## config.mk

```make
export PLATFORM = ihp-sg13g2
export DESIGN_NAME = dice_game_core
export DESIGN_NICKNAME = d
export VERILOG_FILES = /design/src/rtl/dice_game_pkg.sv /design/src/rtl/dice_roller.sv /design/src/rtl/dice_game_core.sv
export SDC_FILE = /design/constraint.sdc
export NUM_CORES = 1
export LEC_CHECK = 0
export BUFFER_PORTS_ARGS = -buffer_cell sg13g2_buf_1
export CORE_MARGIN = 18
export CORE_UTILIZATION = 40
export CTS_CLUSTER_SIZE = 4
export DETAILED_ROUTE_END_ITERATION = 10
export SLEW_MARGIN = 20
export SYNTH_ARGS = -nofsm -noshare
export SYNTH_HDL_FRONTEND = slang
export SYNTH_SLANG_ARGS = --single-unit
export TNS_END_PERCENT = 10
```

## constraint.sdc

```tcl
create_clock -name clk -period 2.35 [get_ports clk]
set_clock_uncertainty 0.05 [all_clocks]
set_input_delay 0.235 -clock clk [delete_from_list [all_inputs] [get_ports clk]]
set_output_delay 0.235 -clock clk [all_outputs]
set_load 0.03 [all_outputs]
```

## src/rtl/dice_game_pkg.sv

```systemverilog
// Shared types and width helper for the dice game engine.
package dice_game_pkg;

    typedef enum logic [1:0] {
        IDLE   = 2'd0,
        ROLL   = 2'd1,
        CHOOSE = 2'd2,
        DONE   = 2'd3
    } state_e;

    typedef enum logic [1:0] {
        NONE = 2'd0,
        ADD  = 2'd1,
        SKIP = 2'd2,
        BUST = 2'd3
    } result_e;

    function automatic int clog2_min1(input int n);
        return (n <= 1) ? 1 : $clog2(n);
    endfunction

endpackage

```

## src/rtl/dice_roller.sv

```systemverilog
// Free-running 1..DIE_FACES roll counter with a latched, clearable roll value.
module dice_roller
    import dice_game_pkg::*;
#(
    parameter  int DIE_FACES = 6,
    localparam int DIE_W     = $clog2(DIE_FACES + 1)
) (
    input  logic             clk,
    input  logic             rst,
    input  logic             latch,
    input  logic             clr,
    output logic [DIE_W-1:0] value
);

    logic [DIE_W-1:0] roll_ctr_q, roll_ctr_d;
    logic [DIE_W-1:0] value_q, value_d;

    // Next counter value and latch/clear of the held roll.
    always_comb begin
        roll_ctr_d = roll_ctr_q + DIE_W'(1);
        value_d    = value_q;
        if (roll_ctr_q == DIE_W'(DIE_FACES)) begin
            roll_ctr_d = DIE_W'(1);
        end else begin
            roll_ctr_d = roll_ctr_q + DIE_W'(1);
        end
        if (latch) begin
            value_d = roll_ctr_q;
        end else if (clr) begin
            value_d = '0;
        end else begin
            value_d = value_q;
        end
    end

    // Counter and roll registers.
    always_ff @(posedge clk) begin
        if (rst) begin
            roll_ctr_q <= DIE_W'(1);
            value_q    <= '0;
        end else begin
            roll_ctr_q <= roll_ctr_d;
            value_q    <= value_d;
        end
    end

    assign value = value_q;

endmodule

```

## src/rtl/dice_game_core.sv

```systemverilog
// N-player dice game engine: roll/choose/score loop, turn budget, exact-target win.
// Optional macro DICE_BUST_RESET_EN: a bust zeroes the current player's score.
module dice_game_core
    import dice_game_pkg::*;
#(
    parameter  int NUM_PLAYERS = 2,
    parameter  int DIE_FACES   = 6,
    parameter  int TARGET      = 15,
    parameter  int MAX_TURNS   = 9,
    localparam int PID_W       = clog2_min1(NUM_PLAYERS),
    localparam int DIE_W       = $clog2(DIE_FACES + 1),
    localparam int SCORE_W     = $clog2(TARGET + 1),
    localparam int TURN_W      = $clog2(MAX_TURNS + 1)
) (
    input  logic                           clk,
    input  logic                           rst,
    input  logic                           btn,
    input  logic                           choice,
    output logic [1:0]                     state,
    output logic [PID_W-1:0]               player,
    output logic [DIE_W-1:0]               roll_value,
    output logic [NUM_PLAYERS*SCORE_W-1:0] scores,
    output logic [TURN_W-1:0]              turns_left,
    output logic [1:0]                     last_result,
    output logic                           won,
    output logic                           draw,
    output logic [PID_W-1:0]               winner
);

    state_e                         state_q, state_d;
    result_e                        last_result_q, last_result_d;
    logic [PID_W-1:0]               player_q, player_d;
    logic [NUM_PLAYERS*SCORE_W-1:0] scores_q, scores_d;
    logic [TURN_W-1:0]              turns_left_q, turns_left_d;
    logic                           won_q, won_d;
    logic                           draw_q, draw_d;
    logic [PID_W-1:0]               winner_q, winner_d;
    logic                           btn_q;

    logic                           press_s;
    logic                           roll_latch_s;
    logic                           roll_clr_s;
    logic [SCORE_W-1:0]             cur_score_s;
    logic [SCORE_W:0]               sum_s;
    logic                           won_now_s;

    dice_roller #(
        .DIE_FACES (DIE_FACES)
    ) u_roller (
        .clk   (clk),
        .rst   (rst),
        .latch (roll_latch_s),
        .clr   (roll_clr_s),
        .value (roll_value)
    );

    assign press_s     = btn & ~btn_q;
    assign cur_score_s = scores_q[int'(player_q)*SCORE_W +: SCORE_W];
    assign sum_s       = {1'b0, cur_score_s} + (SCORE_W+1)'(roll_value);

    // Game FSM: next state, score update and turn bookkeeping.
    always_comb begin
        state_d       = state_q;
        last_result_d = last_result_q;
        player_d      = player_q;
        scores_d      = scores_q;
        turns_left_d  = turns_left_q;
        won_d         = won_q;
        draw_d        = draw_q;
        winner_d      = winner_q;
        roll_latch_s  = 1'b0;
        roll_clr_s    = 1'b0;
        won_now_s     = 1'b0;
        case (state_q)
            IDLE: begin
                if (press_s) begin
                    scores_d      = '0;
                    player_d      = '0;
                    turns_left_d  = TURN_W'(MAX_TURNS);
                    won_d         = 1'b0;
                    draw_d        = 1'b0;
                    last_result_d = NONE;
                    roll_clr_s    = 1'b1;
                    state_d       = ROLL;
                end else begin
                    state_d = IDLE;
                end
            end
            ROLL: begin
                if (press_s) begin
                    roll_latch_s = 1'b1;
                    state_d      = CHOOSE;
                end else begin
                    state_d = ROLL;
                end
            end
            CHOOSE: begin
                if (press_s) begin
                    if (!choice) begin
                        last_result_d = SKIP;
                    end else if (sum_s == (SCORE_W+1)'(TARGET)) begin
                        last_result_d = ADD;
                        scores_d[int'(player_q)*SCORE_W +: SCORE_W] = SCORE_W'(TARGET);
                        won_d     = 1'b1;
                        winner_d  = player_q;
                        won_now_s = 1'b1;
                        state_d   = DONE;
                    end else if (sum_s < (SCORE_W+1)'(TARGET)) begin
                        last_result_d = ADD;
                        scores_d[int'(player_q)*SCORE_W +: SCORE_W] = sum_s[SCORE_W-1:0];
                    end else begin
                        last_result_d = BUST;
`ifdef DICE_BUST_RESET_EN
                        scores_d[int'(player_q)*SCORE_W +: SCORE_W] = '0;
`else
                        scores_d[int'(player_q)*SCORE_W +: SCORE_W] = cur_score_s;
`endif
                    end
                    // A full round completes when the last player hands back to player 0.
                    if (!won_now_s) begin
                        if (player_q == PID_W'(NUM_PLAYERS - 1)) begin
                            player_d = '0;
                            if (turns_left_q <= TURN_W'(1)) begin
                                turns_left_d = '0;
                                draw_d       = 1'b1;
                                state_d      = DONE;
                            end else begin
                                turns_left_d = turns_left_q - TURN_W'(1);
                                state_d      = ROLL;
                            end
                        end else begin
                            player_d = player_q + PID_W'(1);
                            state_d  = ROLL;
                        end
                    end else begin
                        player_d = player_q;
                    end
                end else begin
                    state_d = CHOOSE;
                end
            end
            DONE: begin
                if (press_s) begin
                    state_d = IDLE;
                end else begin
                    state_d = DONE;
                end
            end
            default: begin
                state_d = IDLE;
            end
        endcase
    end

    // Game state registers; btn_q resets high so a held button is not a press.
    always_ff @(posedge clk) begin
        if (rst) begin
            state_q       <= IDLE;
            last_result_q <= NONE;
            player_q      <= '0;
            scores_q      <= '0;
            turns_left_q  <= TURN_W'(MAX_TURNS);
            won_q         <= 1'b0;
            draw_q        <= 1'b0;
            winner_q      <= '0;
            btn_q         <= 1'b1;
        end else begin
            state_q       <= state_d;
            last_result_q <= last_result_d;
            player_q      <= player_d;
            scores_q      <= scores_d;
            turns_left_q  <= turns_left_d;
            won_q         <= won_d;
            draw_q        <= draw_d;
            winner_q      <= winner_d;
            btn_q         <= btn;
        end
    end

    assign state       = state_q;
    assign last_result = last_result_q;
    assign player      = player_q;
    assign scores      = scores_q;
    assign turns_left  = turns_left_q;
    assign won         = won_q;
    assign draw        = draw_q;
    assign winner      = winner_q;

endmodule

```

## ihp-sg13g2_excerpts/config.mk

```make
# From ihp-sg13g2/config.mk (excerpt)
# A value set with ?= is a default, which the design's own settings replace.
export DONT_USE_CELLS += \
sg13g2_lgcp_1 \
sg13g2_sighold \
sg13g2_slgcp_1 \
sg13g2_dfrbp_2
export MIN_ROUTING_LAYER    ?= Metal2
export MAX_ROUTING_LAYER    ?= Metal5
```

## ihp-sg13g2_excerpts/tech.lef

```lef
# From ihp-sg13g2/lef/sg13g2_tech.lef (excerpt)
LAYER Metal2
  TYPE ROUTING ;
  DIRECTION VERTICAL ;
  PITCH 0.48 ;
  WIDTH 0.20 ;
END Metal2
LAYER Metal3
  TYPE ROUTING ;
  DIRECTION HORIZONTAL ;
  PITCH 0.42 ;
  WIDTH 0.20 ;
END Metal3
LAYER Metal4
  TYPE ROUTING ;
  DIRECTION VERTICAL ;
  PITCH 0.48 ;
  WIDTH 0.20 ;
END Metal4
LAYER Metal5
  TYPE ROUTING ;
  DIRECTION HORIZONTAL ;
  PITCH 0.42 ;
  WIDTH 0.20 ;
END Metal5
# From ihp-sg13g2/lef/sg13g2_stdcell.lef (excerpt)
SITE CoreSite
  CLASS CORE ;
  SIZE 0.48 BY 3.78 ;
END CoreSite
```

## ihp-sg13g2_excerpts/setRC.tcl

```tcl
# From ihp-sg13g2/setRC.tcl (excerpt)
# kohm/um and pF/um, for estimates until the routed wires are extracted.
set_layer_rc -layer Metal2 -resistance 2.53519E-03 -capacitance 1.69121E-04
set_layer_rc -layer Metal3 -resistance 1.54329E-03 -capacitance 1.82832E-04
set_layer_rc -layer Metal4 -resistance 6.31424E-04 -capacitance 1.66454E-04
set_layer_rc -layer Metal5 -resistance 6.84051E-04 -capacitance 8.57431E-05
set_wire_rc -signal -resistance 2.07259E-03 -capacitance 1.73072E-04
set_wire_rc -clock -resistance 2.48603E-03 -capacitance 1.44812E-04
```

## ihp-sg13g2_excerpts/cells.lib

```liberty
/* Excerpt of the cell library that the flow read, with its values unchanged. It holds, for a
   selection of cell families, the type with the most instances after synthesis of the first run.
   Some cells of the worst setup path after layout of the first run are included. Delay tables are
   given for some arcs of that path. The other tables are samples, cut to their first index points.
   Everything else is left out. */
/* ihp-sg13g2/lib/sg13g2_stdcell_typ_1p20V_25C.lib */
library (sg13g2_stdcell_typ_1p20V_25C) {
  delay_model : table_lookup;
  capacitive_load_unit (1,pf);
  leakage_power_unit : "1pW";
  time_unit : "1ns";
  voltage_unit : "1V";
  nom_temperature : 25;
  nom_voltage : 1.2;
  operating_conditions (sg13g2_stdcell_typ_1p20V_25C) {
    process : 1;
    temperature : 25;
    voltage : 1.2;
  }
  lu_table_template (TIMING_DELAY_7x7ds1) {
    variable_1 : input_net_transition;
    variable_2 : total_output_net_capacitance;
  }
  power_lut_template (passive_POWER_7x1ds1) {
    variable_1 : input_transition_time;
  }
  cell (sg13g2_a21oi_1) {
    area : 9.072;
    cell_leakage_power : 114.477;
    pin (Y) {
      direction : "output";
      function : "!((A1*A2)+B1)";
      max_capacitance : 0.3;
    }
    pin (A1) {
      direction : "input";
      capacitance : 0.00301392;
    }
    pin (A2) {
      direction : "input";
      capacitance : 0.00304949;
    }
    pin (B1) {
      direction : "input";
      capacitance : 0.00287829;
    }
  }
  cell (sg13g2_a21oi_2) {
    area : 14.5152;
    pin (Y) {
      direction : "output";
      function : "!((A1*A2)+B1)";
      max_capacitance : 0.6;
      timing () {
        related_pin : "A2";
        timing_sense : negative_unate;
        timing_type : combinational;
        cell_rise (TIMING_DELAY_7x7ds1) {
          index_1 ("0.0186, 0.0966, 0.174, 0.3294, 0.6408, 1.263, 2.5074");
          index_2 ("0.001, 0.0468, 0.078, 0.1296, 0.216, 0.36, 0.6");
          values ( \
            "0.0509954, 0.185723, 0.276053, 0.425305, 0.674506, 1.09062, 1.78287", \
            "0.0785486, 0.218856, 0.309313, 0.458601, 0.708429, 1.12431, 1.81796", \
            "0.0945351, 0.246691, 0.338073, 0.487466, 0.737381, 1.15398, 1.84574", \
            "0.115043, 0.29586, 0.39299, 0.545452, 0.796008, 1.21197, 1.90491", \
            "0.139365, 0.374467, 0.487033, 0.653668, 0.913164, 1.33236, 2.02566", \
            "0.166534, 0.485578, 0.62723, 0.82579, 1.11708, 1.55978, 2.26214", \
            "0.203125, 0.633946, 0.824522, 1.08217, 1.43557, 1.9471, 2.70491" \
          );
        }
      }
    }
    pin (A1) {
      direction : "input";
      capacitance : 0.00581304;
    }
    pin (A2) {
      direction : "input";
      capacitance : 0.00608028;
    }
    pin (B1) {
      direction : "input";
      capacitance : 0.00564011;
    }
  }
  cell (sg13g2_dfrbpq_1) {
    area : 48.9888;
    cell_leakage_power : 510.516;
    pin (Q) {
      direction : "output";
      function : "IQ";
      max_capacitance : 0.3;
    }
    pin (CLK) {
      direction : "input";
      capacitance : 0.00276968;
      internal_power () {
        rise_power (passive_POWER_7x1ds1) {
          index_1 ("0.0186, 0.0966");
          values ( \
            "0.0110468, 0.0106605" \
          );
        }
      }
    }
    pin (D) {
      direction : "input";
      capacitance : 0.00141962;
    }
    pin (RESET_B) {
      direction : "input";
      capacitance : 0.00508666;
    }
    ff (IQ,IQN) {
      clear : "RESET_B'";
      clocked_on : "CLK";
      next_state : "D";
    }
  }
  cell (sg13g2_nor2_1) {
    area : 7.2576;
    cell_leakage_power : 82.9235;
    pin (Y) {
      direction : "output";
      function : "!(A+B)";
      max_capacitance : 0.3;
    }
    pin (A) {
      direction : "input";
      capacitance : 0.00304068;
    }
    pin (B) {
      direction : "input";
      capacitance : 0.00291906;
    }
  }
  cell (sg13g2_o21ai_1) {
    area : 9.072;
    cell_leakage_power : 126.64;
    pin (Y) {
      direction : "output";
      function : "!((A1+A2)*B1)";
      max_capacitance : 0.3;
    }
    pin (A1) {
      direction : "input";
      capacitance : 0.00337155;
    }
    pin (A2) {
      direction : "input";
      capacitance : 0.0033406;
    }
    pin (B1) {
      direction : "input";
      capacitance : 0.00320963;
    }
  }
  cell (sg13g2_or3_1) {
    area : 12.7008;
    pin (X) {
      direction : "output";
      function : "(A+B+C)";
      max_capacitance : 0.3;
      timing () {
        related_pin : "A";
        timing_sense : positive_unate;
        timing_type : combinational;
        cell_fall (TIMING_DELAY_7x7ds1) {
          index_1 ("0.0186, 0.0966, 0.174, 0.3294, 0.6408, 1.263, 2.5074");
          index_2 ("0.001, 0.0234, 0.039, 0.0648, 0.108, 0.18, 0.3");
          values ( \
            "0.132965, 0.207909, 0.245782, 0.305111, 0.401713, 0.561634, 0.828192", \
            "0.159973, 0.235072, 0.273302, 0.332383, 0.429097, 0.589222, 0.855583", \
            "0.178827, 0.255109, 0.293378, 0.352727, 0.449475, 0.60967, 0.876495", \
            "0.206622, 0.286128, 0.324857, 0.384753, 0.481679, 0.642128, 0.908467", \
            "0.24427, 0.330144, 0.37013, 0.430836, 0.528326, 0.689079, 0.955634", \
            "0.289258, 0.387902, 0.430569, 0.492616, 0.591322, 0.751431, 1.01868", \
            "0.342983, 0.462711, 0.511699, 0.57969, 0.682165, 0.843963, 1.11106" \
          );
        }
      }
    }
    pin (A) {
      direction : "input";
      capacitance : 0.00259423;
    }
    pin (B) {
      direction : "input";
      capacitance : 0.00252763;
    }
    pin (C) {
      direction : "input";
      capacitance : 0.00240308;
    }
  }
}
```

Yosys cells after proc, flatten, opt, wreduce, memory -nomap -nowiden

Cells that the tools add are included.

Bits in registers: 27
Output and inout port bits: 23
Word-level logic and storage cells: 105

Add/sub/neg operators: 5
$lt $le $gt $ge: 2
Eq/ne operators: 14
Shift operators: 5
Muxes and demuxes: 54
Bitwise logic cells: 2
Reductions and logical operators: 12

Operator list:

| kind                                                        | count |
|---|---|
| variable part select 4 x 33 -> 8 bit                        | 2 |
| two-way mux 8 bit                                           | 5 |
| negator 3 -> 33 bit                                         | 1 |
| variable shift 4 x 33 -> 8 bit (first input constant)       | 1 |
| variable part select 4 x 33 -> 8 bit (first input constant) | 1 |
| two-way mux 2 bit                                           | 13 |
| bitwise mux 8 bit                                           | 3 |
| two-way mux 4 bit                                           | 5 |
| two-way mux 1 bit                                           | 19 |
| case mux 8 bit (2 select lines)                             | 1 |
| inequality test 2 bit (second input constant)               | 7 |
| AND reduction 4 bit                                         | 3 |
| AND reduction 5 bit                                         | 2 |
| inequality test 4 bit (second input constant)               | 2 |
| case mux 2 bit (4 select lines)                             | 1 |
| case mux 4 bit (2 select lines)                             | 1 |
| variable part select 8 x 4 -> 4 bit                         | 1 |
| two-way mux 3 bit                                           | 2 |
| case mux 1 bit (2 select lines)                             | 3 |
| AND reduction 6 bit                                         | 1 |
| adder 4 x 3 -> 5 bit                                        | 1 |
| == test 5 x 4 -> 1 bit (second input constant)              | 1 |
| less-than comparator 5 x 4 -> 1 bit (second input constant) | 1 |
| == test 2 bit (second input constant)                       | 2 |
| other kinds (14)                                            | 15 |

Depth between registers and ports, before layout

Gate-level depths: netlist of the first run.

Depth in word-level cells: 10
Depth in mapped cells: 10
Depth with buffers taken out: 7

Hierarchy

A second synthesis of the first run with hierarchy kept.

Cell total of the unflattened synthesis: 183
Area total of the unflattened synthesis: 2892.0 um^2

By module, submodules not included:

| module         | times used | cells an instance | area each (um^2) | sequential area each (um^2) |
|---|---|---|---|---|
| dice_game_core | 1          | 158               | 2398.5           | 1028.8 |
| dice_roller    | 1          | 25                | 493.5            | 293.9 |

Worst setup path after synthesis of the first run

OpenSTA, ideal clock, no wires.

Path type: reg2reg
From: reg player_q, in the netlist player
To: reg turns_left_q[2], in the netlist turns_left[2]
Library setup time: 0.130 ns
Arrival time: 1.364 ns
Slack: 0.806 ns
Stages on the path, launching flop included: 9
Buffers on the path: 1
Period minus slack after synthesis: 1.544 ns
Path through: dfrbpq_1 -> buf_8 -> nor2b_1 -> a221oi_1 -> or3_1 -> a21oi_2 -> or4_1 -> a21o_1 -> o21ai_1

Cells in the longest elaborated chain, start to end: 9
Elaborated cells on any way between the ends: 10
Those cells by class: add/sub (1); eq/ne (3); shift (1); mux (4); reduce/logical (1)

RTL lines:

| what                                | RTL line              | source |
|---|---|---|
| start, declared                     | dice_game_core.sv:32  | `logic [PID_W-1:0] player_q, player_d;` |
| start signal, assigned              | dice_game_core.sv:170 | `player_q <= player_d;` |
| variable part select 8 x 4 -> 4 bit | dice_game_core.sv:58  | `assign cur_score_s = scores_q[int'(player_q)*SCORE_W +: SCORE_W];` |
| adder 4 x 3 -> 5 bit                | dice_game_core.sv:59  | `assign sum_s = {1'b0, cur_score_s} + (SCORE_W+1)'(roll_value);` |
| == test 5 x 4 -> 1 bit              | dice_game_core.sv:101 | `end else if (sum_s == (SCORE_W+1)'(TARGET)) begin` |
| two-way mux 1 bit                   | dice_game_core.sv:101 |  |
| two-way mux 1 bit                   | dice_game_core.sv:99  | `if (!choice) begin` |
| two-way mux 1 bit                   | dice_game_core.sv:98  | `if (press_s) begin` |
| two-way mux 1 bit                   | dice_game_core.sv:74  | `case (state_q)` |
| inequality test 2 bit (no line)     | --                    |  |
| AND reduction 5 bit (no line) (*)   | --                    |  |
| end signal, assigned                | dice_game_core.sv:162 | `turns_left_q <= TURN_W'(MAX_TURNS);` |
| end signal, assigned                | dice_game_core.sv:172 | `turns_left_q <= turns_left_d;` |
| end, declared                       | dice_game_core.sv:34  | `logic [TURN_W-1:0] turns_left_q, turns_left_d;` |

Mark *: on every way between the ends. The rest lies on a longest branch, timed or not. The select of a mux whose other input is x is not followed.
A chain may end at the register's enable or synchronous reset.

Final worst setup path of the first run

From: reg player_q, in the netlist player
To: reg player_q, in the netlist player

Cells in the longest elaborated chain, start to end: 9
Elaborated cells on any way between the ends: 14
Those cells by class: add/sub (2); eq/ne (2); shift (1); mux (8); reduce/logical (1)

RTL lines:

| what                                | RTL line |
|---|---|
| variable part select 8 x 4 -> 4 bit | dice_game_core.sv:58 |
| adder 4 x 3 -> 5 bit                | dice_game_core.sv:59 |
| == test 5 x 4 -> 1 bit              | dice_game_core.sv:101 |
| two-way mux 1 bit                   | dice_game_core.sv:101 |
| two-way mux 1 bit                   | dice_game_core.sv:99 |
| two-way mux 1 bit                   | dice_game_core.sv:98 |
| two-way mux 1 bit                   | dice_game_core.sv:74 |
| inequality test 2 bit (no line)     | -- |
| AND reduction 4 bit (no line)       | -- |

Several ways; a longest one is shown, not always the timed one. The select of a mux whose other input is x is not followed.

The excerpt's cells in the synthesized netlist of the first run

Instances and area:

| cell             | count | area of all instances (um^2) |
|---|---|---|
| a21oi_1          | 28    | 254.0 |
| dfrbpq_1         | 27    | 1322.7 |
| o21ai_1          | 22    | 199.6 |
| nor2_1           | 16    | 116.1 |
| or3_1            | 4     | 50.8 |
| a21oi_2          | 1     | 14.5 |
| other types (23) | 106   | 1063.1 |
| total            | 204   | 3020.9 |

Worst setup path after layout of the first run, arc by arc

Loads are pin plus wire capacitance. Wire resistance can move a delay away from a plain table lookup.

Path type: reg2reg
Clock arrival at the launching flip-flop: 0.1984 ns

Arc by arc:

| cell     | timing arc | edge in and out | input wire delay (ns) | slew at the input (ns) | fanout | load capacitance (pF) | arc delay (ns) |
|---|---|---|---|---|---|---|---|
| dfrbpq_1 | CLK to Q   | rise to rise    | 0.0000                | 0.0532                 | 7      | 0.0311                | 0.2593 |
| buf_1    | A to X     | rise to rise    | 0.0004                | 0.1315                 | 8      | 0.0330                | 0.1857 |
| buf_1    | A to X     | rise to rise    | 0.0002                | 0.1404                 | 7      | 0.0290                | 0.1770 |
| and2_1   | B to X     | rise to rise    | 0.0001                | 0.1246                 | 2      | 0.0066                | 0.1271 |
| a21oi_1  | B1 to Y    | rise to fall    | 0.0000                | 0.0412                 | 5      | 0.0186                | 0.0748 |
| or3_1    | A to X     | fall to fall    | 0.0002                | 0.1420                 | 1      | 0.0083                | 0.1957 |
| a21oi_2  | A2 to Y    | fall to rise    | 0.0001                | 0.0514                 | 8      | 0.0353                | 0.1651 |
| nand3_1  | C to Y     | rise to fall    | 0.0005                | 0.1816                 | 4      | 0.0186                | 0.2202 |
| a21o_1   | A2 to X    | fall to fall    | 0.0002                | 0.1926                 | 1      | 0.0039                | 0.1662 |
| a21oi_1  | A1 to Y    | fall to rise    | 0.0000                | 0.0321                 | 1      | 0.0019                | 0.0565 |

Arrival time: 1.8277 ns
Required time: 2.3793 ns
Slack: 0.5516 ns

==> results of run 1 <==
power by group through the flow:
stage / clock network, mW / logic (mW) / registers, mW
global route: 0.205 / 0.0392 / 0.624
detailed placement: 0 / 0.0338 / 0.634
global placement: 0 / 0.0337 / 0.634
CTS: 0.185 / 0.0339 / 0.625
floorplan: 0 / 0.0226 / 0.634
finish: 0.176 / 0.0343 / 0.625
layer usage:
layer   vias up  part of all wire
Metal5        -                 0
Metal4        0             0.024
Metal3       25              0.46
Metal2      694              0.51
Metal1      834                 -
worst max path at each step:
stage	start	end	slack (ps)	depth (start not counted)
after detailed placement	player	player	580	9
final	player	player	550	9
after CTS	player	player	560	9
after global placement	player	scores[4]	620	9
after floorplan	player	turns_left[2]	810	8
after global routing	player	player	370	9
kinds of logic (layout without fill, tap and decap cells):
family | count (synthesis) | in the layout | share of synthesized area
AOI/OAI and AO/OA | 63 | 63 | 0.205
xor gates and xnor gates | 6 | 6 | 0.0288
buffers and inverters | 17 | 50 | 0.0408
DFF | 27 | 27 | 0.438
muxes | 5 | 5 | 0.0306
other | 1 | 27 | 0.00240
and+or+nand+nor | 85 | 85 | 0.255
registers in the layout, indices dropped and copies added, names as in the netlist:
name	cells
btn_q	1
draw	1
last_result	2
player	1
scores	8
state	2
turns_left	4
u_roller.roll_ctr_q	3
u_roller.value	3
winner	1
won	1
Yosys cell counts (2+ instances only):
master	n	area, um^2
nand3b_1	7	88.9
nand3_1	11	99.8
dfrbpq_1	27	1320
or3_1	4	50.8
nor3_1	7	63.5
nand2_1	15	109
and2_1	3	27.2
a221oi_1	2	29.0
a21o_1	7	88.9
mux2_1	4	72.6
inv_1	10	54.4
or4_1	2	29.0
o21ai_1	22	200
a21oi_1	28	254
nor2_1	16	116
or2_1	4	36.3
a22oi_1	3	32.5
nand2b_1	8	72.6
buf_1	5	36.3
xnor2_1	4	58.1
nor2b_1	6	54.4
xor2_1	2	29.0
cell type report:
class	count	area [um^2]
Clock buffer	5	72.6
Clock inverter	1	5.44
Inverter	10	54.4
Fill cell	454	3720
Tie cell	27	196
Timing Repair Buffer	34	247
Sequential cell	27	1320
Multi-Input combinational cell	159	1570
per-stage QoR:
step	hold slack, ps	setup WS [ps]
2_1_floorplan	230	806
3_3_place_gp	241	624
3_5_place_dp	238	580
4_1_cts	187	555
5_1_grt	180	367
6_report	193	552
==> results.json, run 1 <==
{
  "metal3_length_mm": 2.65,
  "clk_path_buf_depth": 2,
  "post-route-util": 0.482,
  "cts_resized": 0,
  "syn_avg_cell_area_um2": 14.8,
  "path_cells": "buf_1 > buf_1 > and2_1 > a21oi_1 > or3_1 > a21oi_2 > nand3_1 > a21o_1 > a21oi_1",
  "ys.flop_type": "dfrbpq_1",
  "antenna_cells": 0,
  "critPathMaxStageDelay_ps": 260,
  "tns_ps": 0,
  "std_cell_rows": 22,
  "cts_setup_buffers": 0,
  "routed-wl-metal4_um": 135,
  "io_pins": 27,
  "gr-usage-metal3": 0.0882,
  "rr_worst_depth": 9,
  "cts_hold_buf": 0,
  "layout.nets": 268,
  "worstPathArrival_ps": 1830,
  "worstPathRequired_ps": 2380,
  "tap_cells": 0,
  "place_area_mm2": 0.00339,
  "power_density_mw_per_mm2": 241,
  "holdPathEnd": "btn_q",
  "routed_wl_mm": 5.72,
  "hpwlAfterDp_mm": 4.41,
  "finalPower_mw": 0.836,
  "cts_tree": "built",
  "ir_drop_mv": 1.75,
  "ys_warn_count": 1,
  "worst_slew_pin_slew_ps": 409,
  "clkPwrFrac": 0.211,
  "crit_buf_inv": 2,
  "grt_pass1_wl_mm": 9.48,
  "holdCritStartpoint": "btn",
  "synth_cells": 204,
  "dpl.cell_count": 257,
  "metal2_usage": 0.134,
  "final_layout_size_suffix_gt1_frac": 0.0266,
  "layout_commonest_cell": "buf_1",
  "rsz0062_at_grt": "no",
  "cts.reportedPaths.clkPinSlew_ps": 50,
  "drtPass1Iterations": 4,
  "switching_share": 0.149,
  "gr-usage-metal4": 0,
  "grt_max_degree": 9,
  "status": "completed",
  "final_cells": 263,
  "insertion_delay_ps": 200,
  "r2r_end": "player",
  "synth_cell_types": 29,
  "die_y_um": 123,
  "worstHoldPathType": "input pin to flip-flop",
  "worstSetupEndpointType": "flip-flop",
  "grt_antenna_before_repair": 0,
  "r2r_slack_ps": 550,
  "portBuffers": 26,
  "htree_levels": 2,
  "p_int_mw": 0.711,
  "start_util": 0.420,
  "worstReg2RegStart": "player",
  "core_area_mm2": 0.00719,
  "cts-root-buf": "buf_4",
  "top_usage_layer": "Metal2",
  "num_vias": 1553,
  "fmax_ghz": 0.556,
  "drtIter0Drc": 76,
  "numCtsBuffers": 5,
  "synth_seq_area_share": 0.438,
  "wl_metal2_mm": 2.93,
  "dieWidth_um": 123,
  "via_per_inst": 5.90,
  "pwr-share-seq": 0.748,
  "synthToLayoutAreaGrowth_pct": 14.7,
  "setup_viol": 0,
  "path_delay_family": "simple AND/OR/NAND/NOR gates",
  "final_cell_mix": "buf_1 (34), a21oi_1 (28), dfrbpq_1 (27), tiehi (27), o21ai_1 (22)",
  "drcViolationCount": 0,
  "grt_pass1_vias": 1601,
  "drv_fanout": 0,
  "startpoint_type": "flip-flop",
  "gr-total-overflow": 0,
  "gp_congestion": 0.468,
  "cpMaxStageDelayCell": "dfrbpq_1",
  "relSlewSlack": 0.837,
  "hold_viol": 0,
  "postRouteAntennaNets": 0,
  "synth-seq-cells": 27,
  "combinationalPowerShare": 0.041,
  "fin_crit_ps": 1800,
  "maxCapViolCount": 0,
  "critPathMaxFanout": 8,
  "dieArea_mm2": 0.0151,
  "leakagePower_nw": 238,
  "clock-sinks": 27,
  "syn_area_mm2": 0.00302,
  "grt.total_usage": 0.0541,
  "switchingPower_mw": 0.124,
  "final_cell_area_mm2": 0.00347,
  "wl_per_cell_um": 21.7,
  "slew_violations": 0,
  "critical_path_class": "flip-flop to flip-flop",
  "fin_crit_sh": 0.765,
  "timing.hold.worst_path_depth": 2
}
Power figures use the tool's default switching activity.
==> run 2: changes to the inputs <==
--- a/config.mk
+++ b/config.mk
@@ -5,6 +5,7 @@
 export SDC_FILE = /design/constraint.sdc
 export NUM_CORES = 1
 export LEC_CHECK = 0
+export ABC_AREA = 1
 export BUFFER_PORTS_ARGS = -buffer_cell sg13g2_buf_1
 export CORE_MARGIN = 18
 export CORE_UTILIZATION = 40
==> constraint.sdc (replaced) <==
create_clock -name clk -period 1.63 [get_ports clk]
set_clock_uncertainty 0.05 [all_clocks]
set_input_delay 0.163 -clock clk [delete_from_list [all_inputs] [get_ports clk]]
set_output_delay 0.163 -clock clk [all_outputs]
set_load 0.03 [all_outputs]
==> results.json, run 2 <==
{
  "status": "completed",
  "tap_cells": 0,
  "syn_area_mm2": 0.00286,
  "io_pins": 27,
  "final.setup.worst_slack_ps": 110,
  "synth_area_leader_cell": "dfrbpq_1",
  "wl_metal2_mm": 2.96,
  "synth_cells": 207,
  "fmax_ghz": 0.658,
  "grt.total_usage": 0.0556,
  "synth_cell_types": 25,
  "r2r_slack_ps": 110,
  "dieWidth_um": 121,
  "synth-simple-area-share": 0.278,
  "ys_warn_count": 1,
  "fin_crit_sh": 0.932,
  "rr_worst_depth": 12,
  "final_cell_mix": "buf_1 (40), nand2_1 (36), tiehi (27)",
  "synth-compound-area-share": 0.157,
  "yosysMostFrequentCell": "nand2_1",
  "critical_path_class": "flip-flop to flip-flop",
  "synth-seq-cells": 27,
  "synth_top_area_frac": 0.463,
  "grt_max_degree": 9,
  "cts.reportedPaths.clkPinSlew_ps": 50,
  "ys_top_cells_by_area": "dfrbpq_1 (46%), nand2_1 (9.9%), a21oi_1 (7.9%)",
  "dieArea_mm2": 0.0145,
  "cts-root-buf": "buf_4",
  "clk_path_buf_depth": 2,
  "slew_violations": 0,
  "cts_hold_buf": 0,
  "gr-usage-metal4": 0,
  "synth_comb_area_leader": "simple AND/OR/NAND/NOR gates",
  "via_per_inst": 5.20,
  "worstSetupStartpoint": "player",
  "cts_tree": "built",
  "layout_commonest_cell": "buf_1",
  "startpoint_type": "flip-flop",
  "synthMuxAreaShare": 0,
  "htree_levels": 2,
  "worst_slew_pin_slew_ps": 222,
  "metal2_usage": 0.142,
  "ir_drop_mv": 2.68,
  "wl_per_cell_um": 19.5,
  "routed-wl-metal4_um": 95,
  "start_util": 0.409,
  "syn_avg_cell_area_um2": 13.8,
  "fin_crit_ps": 1520,
  "portBuffers": 26,
  "worstReg2RegStart": "player",
  "multiInputGateArea_mm2": 0.00136,
  "top_usage_layer": "Metal2",
  "ys.flop_type": "dfrbpq_1",
  "final_cell_area_mm2": 0.00343,
  "hold_viol": 0,
  "grt_pass1_vias": 1478,
  "r2r_end": "scores[5]",
  "synth_xor_area_frac": 0.0305,
  "grt_pass1_wl_mm": 8.90,
  "gr-total-overflow": 0,
  "routed_wl_mm": 5.42,
  "antenna_cells": 0,
  "clock-sinks": 27,
  "hpwlAfterDp_mm": 4.35,
  "final_layout_size_suffix_gt1_frac": 0.112,
  "finalPower_mw": 1.24,
  "metal3_length_mm": 2.36,
  "relSlewSlack": 0.911,
  "worstSetupEndpointType": "flip-flop",
  "grt_antenna_before_repair": 0,
  "synth_seq_area_share": 0.463,
  "synthToLayoutAreaGrowth_pct": 20.0,
  "leakagePower_nw": 226,
  "std_cell_rows": 22,
  "num_vias": 1446,
  "power_density_mw_per_mm2": 362,
  "crit_end": "scores[5]",
  "pre_cts_ws_ps": -67.3,
  "core_area_mm2": 0.00699,
  "drtIter0Drc": 72,
  "drtPass1Iterations": 4,
  "gp_congestion": 0.472,
  "gr-usage-metal3": 0.0870,
  "worstPathArrival_ps": 1540,
  "numCtsBuffers": 5,
  "seqCellArea_mm2": 0.00132,
  "place_area_mm2": 0.00328,
  "insertion_delay_ps": 190,
  "maxCapViolCount": 0,
  "worstPathRequired_ps": 1650,
  "post-route-util": 0.491,
  "layout.nets": 283,
  "num-fill-cells": 463,
  "drcViolationCount": 0,
  "largest_register_ffs": 8,
  "synthTopCellsByCount": "nand2_1 (39), dfrbpq_1 (27), inv_1 (26), a21oi_1 (25), nor2_1 (21)",
  "worstHoldPathType": "input pin to flip-flop",
  "postRouteAntennaNets": 0,
  "die_y_um": 121,
  "drv_fanout": 0,
  "setup_viol": 0,
  "critPathMaxFanout": 7
}
## run 2: cell types whose count changed after synthesis, sizes merged, moves of 5 or more
cell	before	now
nor2	16	22
nand3b	7	1
o21ai	22	12
mux2	5	0
inv	10	28
nand2	15	47
## run 2: how the worst min path moves through the flow
stage	start	slack, ps	depth (start not counted)	end
3_5_place_dp	draw	230	2	draw
5_1_grt	btn	90	3	btn_q
4_1_cts	btn	80	3	btn_q
3_3_place_gp	draw	220	2	draw
2_1_floorplan	btn	220	2	btn_q
6_report	btn	90	3	btn_q
## run 2: metrics by stage
| step | setup TNS [ps] | hold WS [ps] | instances |
|---|---|---|---|
| after floorplan | 0 | 216 | 233 |
| after global placement | -72.6 | 225 | 267 |
| after detailed placement | -212 | 228 | 267 |
| after CTS | 0 | 79.5 | 274 |
| after global routing | -23.8 | 94.2 | 278 |
| final | 0 | 88.8 | 278 |
## run 2: final cells by class
type / instances / share of cell area
tie cells: 27 / 0.0571
multi-input cells: 148 / 0.395
flip-flops and latches: 27 / 0.386
clock buffers: 5 / 0.0212
inverters: 28 / 0.0471
clock inverters: 1 / 0.00159
repair buffers: 42 / 0.0915
## run 2: cell families (layout without fill, tap and decap cells)
logic type,Yosys count,count (layout)
xor gates and xnor gates,6,6
buffers and inverters,31,76
other,1,27
DFF,27,27
AOI/OAI and AO/OA,46,46
and+or+nand+nor,96,96
## run 2: critical path, cell delays in order, from the launching register on
cell      delay [ps]
dfrbpq_2         230
nand2_1          110
nand2_2           70
xor2_1           130
buf_1            100
xor2_1           170
nor2_2            60
buf_1             80
nand2_2           60
nand2_1           70
nand2_1           60
nand3_1          110
a21oi_1           80
## run 2: repair_timing
action                     4_1_cts  5_1_grt
setup endpoints to repair        9       13
setup buffers                    1        4
pin swaps                        0        4
gates resized for setup          1        8
## run 2: power breakdown
part | internal (mW) | switching [mW] | total [mW]
Combinational | 0.0232 | 0.0487 | 0.0719
Sequential | 0.909 | 0.0127 | 0.922
Clock | 0.115 | 0.134 | 0.250
Total | 1.05 | 0.195 | 1.24
## run 2: routing by layer
layer | up-vias | share of wire
Metal5 | - | 0
Metal4 | 0 | 0.018
Metal2 | 631 | 0.55
Metal1 | 800 | -
Metal3 | 15 | 0.44
==> run 3: changes to the inputs <==
--- a/config.mk
+++ b/config.mk
@@ -7,10 +7,13 @@
 export LEC_CHECK = 0
 export ABC_AREA = 1
 export BUFFER_PORTS_ARGS = -buffer_cell sg13g2_buf_1
+export CELL_PAD_IN_SITES_DETAIL_PLACEMENT = 1
+export CELL_PAD_IN_SITES_GLOBAL_PLACEMENT = 2
 export CORE_MARGIN = 18
-export CORE_UTILIZATION = 40
+export CORE_UTILIZATION = 32
 export CTS_CLUSTER_SIZE = 4
 export DETAILED_ROUTE_END_ITERATION = 10
+export PLACE_DENSITY_LB_ADDON = 0.1
 export SLEW_MARGIN = 20
 export SYNTH_ARGS = -nofsm -noshare
 export SYNTH_HDL_FRONTEND = slang
==> results.json, run 3 (synthesis results as in run 2) <==
{
  "status": "completed",
  "drtPass1Iterations": 4,
  "grt.total_usage": 0.0499,
  "numCtsBuffers": 5,
  "htree_levels": 2,
  "hpwlAfterDp_mm": 4.79,
  "routed-wl-metal4_um": 24,
  "gr-total-overflow": 0,
  "clock-sinks": 27,
  "cts-root-buf": "buf_4",
  "slew_violations": 0,
  "drtIter0Drc": 74,
  "whs_ps": 81.3,
  "ir_drop_mv": 4.49,
  "routed_wl_mm": 5.90,
  "largest_register_ffs": 8,
  "hold_viol": 0,
  "cpMaxStageDelayCell": "dfrbpq_2",
  "wl_per_cell_um": 21.5,
  "num_vias": 1432,
  "leakagePower_nw": 306,
  "final_layout_size_suffix_gt1_frac": 0.106,
  "synthToLayoutAreaGrowth_pct": 19.0,
  "relSlewSlack": 0.921,
  "path_delay_family": "simple AND/OR/NAND/NOR gates",
  "path_cells": "buf_4 > nand2_2 > a21oi_2 > a21oi_2 > xor2_1 > nor2_2 > nand3_1 > nand3_1 > buf_4 > buf_1 > nand2_1 > a21oi_1",
  "worstPathArrival_ps": 1520,
  "worst_slew_pin_slew_ps": 198,
  "core_area_mm2": 0.00853,
  "drv_fanout": 0,
  "fin_crit_ps": 1500,
  "final_cell_mix": "nand2_1 (39), buf_1 (35), inv_1 (27), tiehi (27), dfrbpq_1 (26)",
  "maxCapViolCount": 0,
  "setup_viol": 0,
  "worstSetupEndpointType": "flip-flop",
  "worstPathRequired_ps": 1660,
  "wl_metal2_mm": 3.13,
  "final_cells": 274,
  "antenna_cells": 0,
  "die_y_um": 131,
  "cts_tree": "built",
  "clk_path_buf_depth": 2,
  "num-fill-cells": 637,
  "critical_path_class": "flip-flop to flip-flop",
  "std_cell_rows": 24,
  "via_per_inst": 5.23,
  "startpoint_type": "flip-flop",
  "finalPower_mw": 1.25,
  "layout.nets": 279,
  "crit_buf_inv": 3,
  "layout_commonest_cell": "nand2_1",
  "drcViolationCount": 0,
  "fmax_ghz": 0.669,
  "worstHoldPathType": "input pin to flip-flop",
  "rsz0062_at_grt": "yes",
  "grt_pass1_wl_mm": 9.57,
  "grt_antenna_before_repair": 0,
  "portBuffers": 26,
  "fin_crit_sh": 0.918,
  "critPathMaxFanout": 8,
  "start_util": 0.335,
  "io_pins": 27,
  "cts.reportedPaths.clkPinSlew_ps": 50,
  "critPathMaxStageDelay_ps": 220,
  "dpl.cell_count": 266,
  "grt_max_degree": 9,
  "dieArea_mm2": 0.0170,
  "dieWidth_um": 131,
  "postRouteAntennaNets": 0,
  "tap_cells": 0,
  "cts_hold_buf": 0,
  "post-route-util": 0.398,
  "grt_pass1_vias": 1549,
  "insertion_delay_ps": 200,
  "metal3_length_mm": 2.74,
  "power_density_mw_per_mm2": 369,
  "gp_congestion": 0.469
}
[run 3: routing by layer]
metal   track usage  share of wire
Metal5            0              0
Metal3       0.0814           0.46
Metal4            0         0.0041
Metal2        0.123           0.53
[run 3: layout make-up]
| class | count | area (um^2) | area share |
|---|---|---|---|
| sequential | 27 | 1320 | 0.390 |
| clock buffer | 5 | 72.6 | 0.0213 |
| tie | 27 | 196 | 0.0576 |
| timing repair buffer | 38 | 292 | 0.0859 |
| clock inverter | 1 | 5.44 | 0.00160 |
| multi-input combinational | 148 | 1350 | 0.397 |
| inverter | 28 | 160 | 0.0470 |
[run 3: power breakdown]
| part | switching, mW | internal, mW |
|---|---|---|
| combinational | 0.0487 | 0.0229 |
| clock | 0.147 | 0.116 |
| sequential | 0.0123 | 0.908 |
| total | 0.208 | 1.05 |
[run 3: worst min-delay path: cells and delay by family]
family	cells	cell delay, ps
and+or+nand+nor	1	40
buffers and inverters	2	90
[run 3: path summary, 6_finish.rpt]
kind | start | slack (ps) | cells past startpoint | to
setup / recovery | player | 130 | 12 | turns_left[1]
hold / removal | btn | 80 | 3 | btn_q
setup reg to reg | player | 130 | 12 | turns_left[1]
hold reg to reg | draw | 240 | 2 | draw
[run 3: repair_timing]
action / CTS / global route
cloned: 0 / 0
endpoints found under the setup margin: 6 / 13
setup buffers: 2 / 0
resized for setup: 2 / 5
[run 3: through the flow]
stage | worst slack (ps) | setup TNS [ps] | instance area, um^2
after global placement | 7.29 | 0 | 3270
final | 134 | 0 | 3400
after detailed placement | -39.3 | -107 | 3270
after global routing | -11.7 | -17.9 | 3400
after CTS | 27.5 | 0 | 3380
after floorplan | 27.8 | 0 | 3050
